<file path="src/rtl/jtframe_bcd2bin_pkg.sv">
// jtframe_bcd2bin_pkg: BCD digit constants and result-width helper for BCD blocks.
package jtframe_bcd2bin_pkg;
    localparam logic [3:0] DIGIT_MAX = 4'd9;

    // Smallest result width able to hold 10^digits-1.
    function automatic int min_bw(input int digits);
        longint v;
        v = 1;
        for (int i = 0; i < digits; i++) v = v * 10;
        return $clog2(v);
    endfunction
endpackage

</file>
<file path="src/rtl/jtframe_bcd2bin.sv">
// jtframe_bcd2bin: sequential BCD to binary converter, one digit per clock, MSD first.
module jtframe_bcd2bin
    import jtframe_bcd2bin_pkg::*;
#(
    parameter int DIGITS = 4,
    parameter int BW     = 14
)(
    input  logic                rst,
    input  logic                clk,
    input  logic                start,
    input  logic [DIGITS*4-1:0] bcd,
    output logic                busy,
    output logic                done,
    output logic [BW-1:0]       bin,
    output logic                err
);
    localparam int CW = DIGITS > 1 ? $clog2(DIGITS) : 1;

    logic                r_busy, r_done, r_err, r_eflag;
    logic [BW-1:0]       r_bin, r_acc;
    logic [CW-1:0]       r_cnt;
    logic [DIGITS*4-1:0] r_sr;
    logic [3:0]          w_d;
    logic [BW-1:0]       w_acc_nx;
    logic                w_eflag;

    assign w_d      = r_sr[DIGITS*4-1 -: 4];
    // Invalid digits are accumulated raw; only the error flag reports them.
    assign w_acc_nx = (r_acc << 3) + (r_acc << 1) + BW'(w_d);
    assign w_eflag  = r_eflag | (w_d > DIGIT_MAX);

    always_ff @(posedge clk or posedge rst) begin
        if (rst) begin
            r_busy  <= 1'b0;
            r_done  <= 1'b0;
            r_bin   <= '0;
            r_err   <= 1'b0;
            r_acc   <= '0;
            r_cnt   <= '0;
            r_sr    <= '0;
            r_eflag <= 1'b0;
        end else begin
            r_done <= 1'b0;
            if (!r_busy) begin
                if (start) begin
                    r_busy  <= 1'b1;
                    r_sr    <= bcd;
                    r_acc   <= '0;
                    r_cnt   <= CW'(DIGITS - 1);
                    r_eflag <= 1'b0;
                end
            end else begin
                r_acc   <= w_acc_nx;
                r_sr    <= r_sr << 4;
                r_eflag <= w_eflag;
                r_cnt   <= r_cnt - 1'b1;
                if (r_cnt == '0) begin
                    r_busy <= 1'b0;
                    r_done <= 1'b1;
                    r_bin  <= w_acc_nx;
                    r_err  <= w_eflag;
                end
            end
        end
    end

    assign busy = r_busy;
    assign done = r_done;
    assign bin  = r_bin;
    assign err  = r_err;
endmodule

</file>
<file path="config.mk">
export PLATFORM = ihp-sg13g2
export DESIGN_NAME = jtframe_bcd2bin
export DESIGN_NICKNAME = d
export VERILOG_FILES = /design/src/rtl/jtframe_bcd2bin_pkg.sv /design/src/rtl/jtframe_bcd2bin.sv
export SDC_FILE = /design/constraint.sdc
export NUM_CORES = 1
export LEC_CHECK = 0
export BUFFER_PORTS_ARGS = -buffer_cell sg13g2_buf_2
export CORE_ASPECT_RATIO = 1.25
export CORE_UTILIZATION = 30
export DETAILED_ROUTE_END_ITERATION = 10
export GPL_TIMING_DRIVEN = 0
export PLACE_DENSITY = 0.58
export SLEW_MARGIN = 40
export SYNTH_ARGS = -nofsm -noshare
export SYNTH_HDL_FRONTEND = slang
export SYNTH_SLANG_ARGS = --single-unit
</file>
<file path="constraint.sdc">
create_clock -name clk -period 1.4 [get_ports clk]
set_clock_uncertainty 0.15 [all_clocks]
set_input_delay 0.14 -clock clk [delete_from_list [all_inputs] [get_ports clk]]
set_output_delay 0.14 -clock clk [all_outputs]
set_load 0.1 [all_outputs]
</file>
Word-level counts from Yosys, hierarchy flattened
Cells that the tools add are included.
{"block": "totals", "mem_bits_rw": 0, "out_inout_bits": 17, "mem_bits_ro": 0, "elab_cells": 29, "input_bits": 19, "mem_count": 0, "latchBits": 0, "register_bits": 49}
{"block": "classes", "n_reduce_logical": 3, "shifts": 0, "mul": 0, "n_lt_le_gt_ge": 1, "div_mod_pow": 0, "bitwise": 1, "muxes": 13, "n_addsub": 3, "eq_ne": 0}
{"operator": "$mux W16", "n": 2}
{"operator": "$mux W13", "n": 2}
{"operator": "$add A14 B14 Y14", "n": 1}
{"operator": "$add A14 B4 Y14", "n": 1}
{"operator": "$mux W1", "n": 7}
{"operator": "$gt A4 B4 Y1 const B", "n": 1}
{"operator": "$mux W2", "n": 2}
{"operator": "$logic_not A2 Y1", "n": 1}
{"operator": "$reduce_and A2 Y1", "n": 1}
{"operator": "$reduce_bool A2 Y1", "n": 1}
{"operator": "$sub A2 B1 Y2 const B", "n": 1}
{"operator": "$or A1 B1 Y1", "n": 1}

Logic depth before layout (Yosys ltp)
Gate-level depths: netlist of the first run.
{"block": "logic_depth", "depth_word": 3, "ltp_mapped": 9, "mapped_depth_nobuf": 7}

Worst setup path after synthesis of the first run
OpenSTA, ideal clock, no wires.
{"block": "synth_path", "kind": "reg-to-reg", "startpoint": "register r_busy (netlist: busy)", "endpoint": "register r_bin[0] (netlist: bin[0])", "period_less_slack_ns": 1.627, "setup_time_ns": 0.126, "stages_incl_launch_ff": 6, "arrival_time_ns": 1.351, "t_required_ns": 1.124, "n_path_buf": 2, "setup_slack_ns": -0.227, "cell_sequence": "dfrbpq_1 nand2b_1 nor2_1 buf_1 buf_1 mux2_1"}
{"block": "synth_via", "elab_chain_len": 1}
{"item": "start, declared", "line_no": "jtframe_bcd2bin.sv:19", "text": "logic r_busy, r_done, r_err, r_eflag;"}
{"item": "start signal, assigned", "line_no": "jtframe_bcd2bin.sv:34", "text": "r_busy <= 1'b0;"}
{"item": "start signal, assigned", "line_no": "jtframe_bcd2bin.sv:46", "text": "r_busy <= 1'b1;"}
{"item": "start signal, assigned", "line_no": "jtframe_bcd2bin.sv:58", "text": "r_busy <= 1'b0;"}
{"item": "$reduce_and A2 Y1 (no source line)"}
{"item": "end signal, assigned", "line_no": "jtframe_bcd2bin.sv:60", "text": "r_bin <= w_acc_nx;"}
{"item": "end, declared", "line_no": "jtframe_bcd2bin.sv:20", "text": "logic [BW-1:0] r_bin, r_acc;"}
No other way between the ends.
A chain may end at the register's enable or synchronous reset.

Worst setup path in the final report of the first run
{"block": "layout_path", "startpoint": "register r_acc[3]", "endpoint": "register r_acc[12]"}
{"block": "layout_via", "elab_chain_len": 3}
{"item": "start, declared", "line_no": "jtframe_bcd2bin.sv:20"}
{"item": "start signal, assigned", "line_no": "jtframe_bcd2bin.sv:53", "text": "r_acc <= w_acc_nx;"}
{"item": "$add A14 B14 Y14", "line_no": "jtframe_bcd2bin.sv:29", "text": "assign w_acc_nx = (r_acc << 3) + (r_acc << 1) + BW'(w_d);"}
{"item": "$add A14 B4 Y14", "line_no": "jtframe_bcd2bin.sv:29"}
{"item": "$mux W13", "line_no": "jtframe_bcd2bin.sv:44", "text": "if (!r_busy) begin"}
No other way between the ends.

==> reports/metrics.cfg, run 1 <==
[run_status]
status=complete, but fails checks
violations=negative setup slack

[clock_network]
cts_tree=done
path_clk_slew_ns=0.03
clock-root-buffer=buf_8
clk_path_buf_depth=2
htreeDepth=3
cts_sinks=49
clk_latency_ns=0.18
cts_buffers=9

[sta]
tightest_slew_ns=0.244
worst_slack_ns=-0.260
slew_violations=0
rsz0062_at_grt=yes
min_period_ns=1.66
drv_fanout=0
timing.final.crit_share=1.19
hold_violations=0
setup_tns_ns=-3.39
finalSetupViolCount=17
max_freq_mhz=603
max_slew_margin=0.903
hold_slack_ns=0.0603

[power]
internal_power_mw=5.07
p_seq_frac=0.375
ir_drop_v=0.0115
swShare=0.390
power.leakage_nw=771
power.total_mw=8.31
p_comb_frac=0.522
power_density_nw_per_um2=1220
netSwitchingPower_mw=3.24
p_clk_frac=0.103

[route]
routedWlPerCell_um=26.1
finalWirelength_mm=12.3
vias=2953
drc=0
avgViaCountPerCell=6.26
dr.pass1.iters=4
drtAntennaViolNets=0
drtIter0Drc=212

[floorplanning]
die_h_um=188
die_x_um=158
pin_count=36
fp.coreArea_um2=18500
die_area_um2=29700
taps=0
start_util=0.305
fp-row-count=40

[synthesis]
yosysSeqAreaShare=0.425
dominantRegCellSynth=dfrbpq_1
netlist-cell-type-count=31
synth_cells=368
yosysWarningCount=1
syn_area_per_cell_um2=15.4
netlist_area_um2=5650
syn-num-nets=387
synth-seq-cells=49

[worst_setup_path]
worstSetupPathType=flop to flop
arrival_ns=1.57
crit_path_max_fanout=8
cp-end-kind=flop
cp-start-kind=flop
critPathRequiredTime_ns=1.31

[cells_and_area]
fin_area_um2=6800
final_nets=486
drive_above_1_share=0.195
area_delta_synth_final_pct=20.3
finalNonFillerCells=472
fin_util=0.367
n_antenna_cell=0
n_fill_cell=1180

[placement]
postPlaceCellArea_um2=6210
pre_cts_ws_ns=-0.611
routabilityCongestion=0.493
io_buffers=35
place_inst=435
hpwl_mm=9.47

[min_path]
min_path_type=input port to flop

[global_route]
gr-total-overflow=0
antenna_found_initial=0
grt_max_degree=9
grt_use_total=0.0576
grt_pass1_vias=2912
grt_pass1_wl_mm=19.5

[run]
max_cap_viol_count=0

==> worst max-delay path, cell delays in order (launching register included) <==
cell and delay [ns]:
dfrbpq_2 0.22, buf_2 0.11, buf_2 0.13, o21ai_1 0.11, a21oi_1 0.09, o21ai_1 0.11, nand3_1 0.15, a221oi_1 0.20
xnor2_1 0.14, mux2_1 0.12
==> registers in the layout, summed over array words and instances (netlist names) <==
name,count
r_cnt,2
r_sr,16
bin,14
r_acc,13
err,1
busy,1
done,1
r_eflag,1
==> routing by layer <==
layer / global-route usage / routed length, um / vias up
Metal1: - / - / 1511
Metal3: 0.0792 / 4750 / 109
Metal2: 0.158 / 6930 / 1333
Metal4: 0.000735 / 634 / 0
Metal5: 0 / 0 / -
==> final cells by class <==
cell class | instances | area [um2] | share of cell area
Sequential cell | 49 | 2420 | 0.356
Buffer | 21 | 238 | 0.0350
Clock buffer | 9 | 212 | 0.0312
Inverter | 16 | 87.1 | 0.0128
Timing Repair Buffer | 94 | 920 | 0.135
Multi-Input combinational cell | 276 | 2880 | 0.424
Clock inverter | 7 | 38.1 | 0.00560
==> power by group through the flow <==
stage	Sequential (mW)	Clock [mW]	Combinational [mW]
after floorplan	3.75	0	2.45
after global placement	3.05	0	3.94
after detailed placement	3.06	0	4.08
after CTS	3.12	0.877	4.22
after global routing	3.18	0.937	4.69
final	3.12	0.855	4.33
==> cells in the mapped netlist (2+ instances only) <==
cell type | n | area (um2)
or2_1 | 3 | 27.2
and2_1 | 16 | 145
nor2_1 | 15 | 109
inv_1 | 16 | 87.1
a21o_1 | 15 | 191
xnor2_1 | 18 | 261
nand2b_1 | 8 | 72.6
o21ai_1 | 40 | 363
nand4_1 | 6 | 65.3
buf_1 | 19 | 138
a221oi_1 | 6 | 87.1
a21oi_1 | 34 | 308
nand3b_1 | 2 | 25.4
dfrbpq_1 | 49 | 2400
buf_8 | 5 | 118
a22oi_1 | 5 | 54.2
xor2_1 | 11 | 160
mux2_1 | 15 | 272
nand3_1 | 11 | 99.8
nor2b_1 | 8 | 72.6
nand2_1 | 41 | 298
nor3_1 | 14 | 127
or3_1 | 3 | 38.1
==> placed cells by master (no fill, tap or decap), types with 15 or more instances in the layout <==
master,synthesis,final
buf_1,19,50
buf_2,1,46
nand2_1,41,41
o21ai_1,40,40
dfrbpq_1,49,38
a21oi_1,34,30
inv_1,16,23
xnor2_1,18,18
buf_8,5,16
and2_1,16,16
a21o_1,15,15
mux2_1,15,15
==> worst paths after layout <==
check	from	endpoint	slack (ns)	cells past startpoint
min in group asynchronous	rst	r_sr[9]$_DFFE_PP0P_	0.22	3
max in group asynchronous	rst	bin[7]$_DFFE_PP0P_	0.25	5
setup reg to reg	r_acc[3]$_DFFE_PP0P_	r_acc[12]$_DFFE_PP0P_	-0.26	9
setup / recovery	r_acc[3]$_DFFE_PP0P_	r_acc[12]$_DFFE_PP0P_	-0.26	9
hold / removal	bcd[12]	r_sr[12]$_DFFE_PP0P_	0.06	4
hold reg to reg	r_sr[0]$_DFFE_PP0P_	r_sr[4]$_DFFE_PP0P_	0.13	2
==> what timing repair did <==
action,in CTS,in global routing
pin swaps,17,16
hold buffers,4,0
resized for setup,35,15
setup endpoints to repair,25,23
hold endpoints to repair,4,0
setup buffers,18,5
==> cells by family after synthesis <==
logic type      share of synthesized area
simple gates                        0.202
mux                                0.0482
buf+inv                            0.0729
xor+xnor                           0.0745
compound gates                      0.178
flops                               0.425
No activity file was read; power rests on OpenSTA's default activity.
==> run 2: changes to the inputs <==
Settings changed: GPL_TIMING_DRIVEN 0 to 1.
==> reports/metrics.cfg, run 2 (same netlist as run 1, synthesis figures left out) <==
[run_status]
status=complete, but fails checks
violations=negative setup slack

[sta]
finalSetupViolCount=17
tightest_slew_ns=0.218
slew_violations=0
min_period_ns=1.55
max_slew_margin=0.913
hold_slack_ns=0.0594
hold_violations=0
drv_fanout=0
worst_slack_ns=-0.150
timing.final.crit_share=1.11
max_freq_mhz=645
rsz0062_at_grt=yes

[route]
finalWirelength_mm=11.9
drtIter0Drc=163
dr_wl_metal3_mm=4.55
routedWlPerCell_um=22.3
drc=0
drt-metal2-wl_mm=7.00
vias=3010
dr.pass1.iters=4
wl_metal4_um=316
avgViaCountPerCell=5.65
drtAntennaViolNets=0

[clock_network]
cts_buffers=9
clk_path_buf_depth=2
clk_latency_ns=0.18
path_clk_slew_ns=0.03
clock-root-buffer=buf_8
cts_sinks=49
cts_tree=done
htreeDepth=3

[worst_setup_path]
cp_slowest_stage_delay_ns=0.20
cp_slowest_cell=dfrbpq_2
reg2reg_from=r_sr[14]$_DFFE_PP0P_
path_buf_inv=1
cp-start-kind=flop
r2r_setup_slack_ns=-0.15
crit_path_max_fanout=6
critPathRequiredTime_ns=1.31
crit_top_cell=a221oi_1
worstSetupPathType=flop to flop
crit_chain=a21o_1 -> a221oi_1 -> buf_1 -> a221oi_1 -> a21o_2 -> a221oi_1 -> xnor2_1 -> mux2_1
cp-end-kind=flop
path_delay_family=compound AO/OA/AOI/OAI gates
rr_endpoint=r_acc[12]$_DFFE_PP0P_
rr_worst_depth=8
arrival_ns=1.46

[cells_and_area]
top_register=r_sr
n_fill_cell=1235
fin_util=0.385
area_delta_synth_final_pct=26.0
final_cell_mix=buf_1, buf_2, o21ai_1, nand2_1, dfrbpq_1
n_antenna_cell=0
finalNonFillerCells=533
drive_above_1_share=0.174
final_nets=547
layout_commonest_cell=buf_1
multiInputGateArea_um2=2890
largest_reg_flops=16
final-seq-area_um2=2420

[global_route]
gr-total-overflow=0
antenna_found_initial=0
grt_pass1_vias=3134
grt_max_degree=9
grt_pass1_wl_mm=19.4
grt_use_total=0.0562

[floorplanning]
fp-row-count=40
start_util=0.305
die_x_um=158
pin_count=36
die_area_um2=29700
taps=0
die_h_um=188
fp.coreArea_um2=18500

[placement]
hpwl_mm=9.39
io_buffers=35
routabilityCongestion=0.484
place_inst=500

[power]
power_density_nw_per_um2=1180
ir_drop_v=0.0155
power.leakage_nw=737
power.total_mw=8.41

[min_path]
holdPathEnd=r_sr[7]$_DFFE_PP0P_
min_path_type=input port to flop
holdCritStartpoint=bcd[7]
worstHoldPathCells=4

[run]
max_cap_viol_count=0

run 2: cell count changes in the layout (fill, tap and decap cells not counted), moves of 3 or more:
cell	previous run	this run
buf_8	16	11
buf_1	50	111
buf_2	46	55
buf_4	7	4
run 2: cell type report:
| class | instances | share of cell area |
|---|---|---|
| Sequential cell | 49 | 0.340 |
| Timing Repair Buffer | 176 | 0.207 |
| Inverter | 16 | 0.0122 |
| Clock inverter | 7 | 0.00535 |
| Clock buffer | 9 | 0.0298 |
| Multi-Input combinational cell | 276 | 0.406 |
run 2: stage by stage:
stage          worst slack (ns)  setup TNS, ns  instance area [um2]
3_3_place_gp             -0.162          -1.56                 6620
2_1_floorplan            -0.143         -0.749                 5660
5_1_grt                  -0.279          -4.00                 7120
6_report                 -0.150          -2.00                 7120
3_5_place_dp             -0.171          -1.89                 6620
4_1_cts                  -0.154          -1.62                 7080
run 2: how the worst max path moves through the flow:
stage                              start                    end  depth (start not counted)
floorplan           r_acc[2]$_DFFE_PP0P_    bin[11]$_DFFE_PP0P_                          8
global placement    r_sr[14]$_DFFE_PP0P_    bin[11]$_DFFE_PP0P_                          8
detailed placement  r_sr[14]$_DFFE_PP0P_    bin[13]$_DFFE_PP0P_                          9
CTS                 r_acc[1]$_DFFE_PP0P_    bin[13]$_DFFE_PP0P_                         10
global route        r_sr[14]$_DFFE_PP0P_    bin[13]$_DFFE_PP0P_                          9
finish              r_sr[14]$_DFFE_PP0P_  r_acc[12]$_DFFE_PP0P_                          8
run 2: worst register-to-register path: stages, from the launching register on:
cell and delay [ns]:
dfrbpq_2 0.20, a21o_1 0.11, a221oi_1 0.19, buf_1 0.12, a221oi_1 0.07, a21o_2 0.16
a221oi_1 0.17, xnor2_1 0.14, mux2_1 0.12
run 2: routing by layer:
layer   track usage  vias up  share of wire
Metal5            0        -              0
Metal4            0        0          0.027
Metal3       0.0792       48           0.38
Metal2        0.152     1326           0.59
Metal1            -     1636              -
run 2: power breakdown:
group | internal, mW | switching (mW)
combinational | 1.87 | 2.59
clock | 0.488 | 0.358
sequential | 2.80 | 0.303
run 2: what timing repair did:
action                                 4_1_cts  5_1_grt
gates resized for setup                     18        9
setup endpoints to repair                   17       19
setup buffers                               10        4
pin swaps                                   19       18
hold buffers                                 4        0
endpoints found under the hold margin        4        0
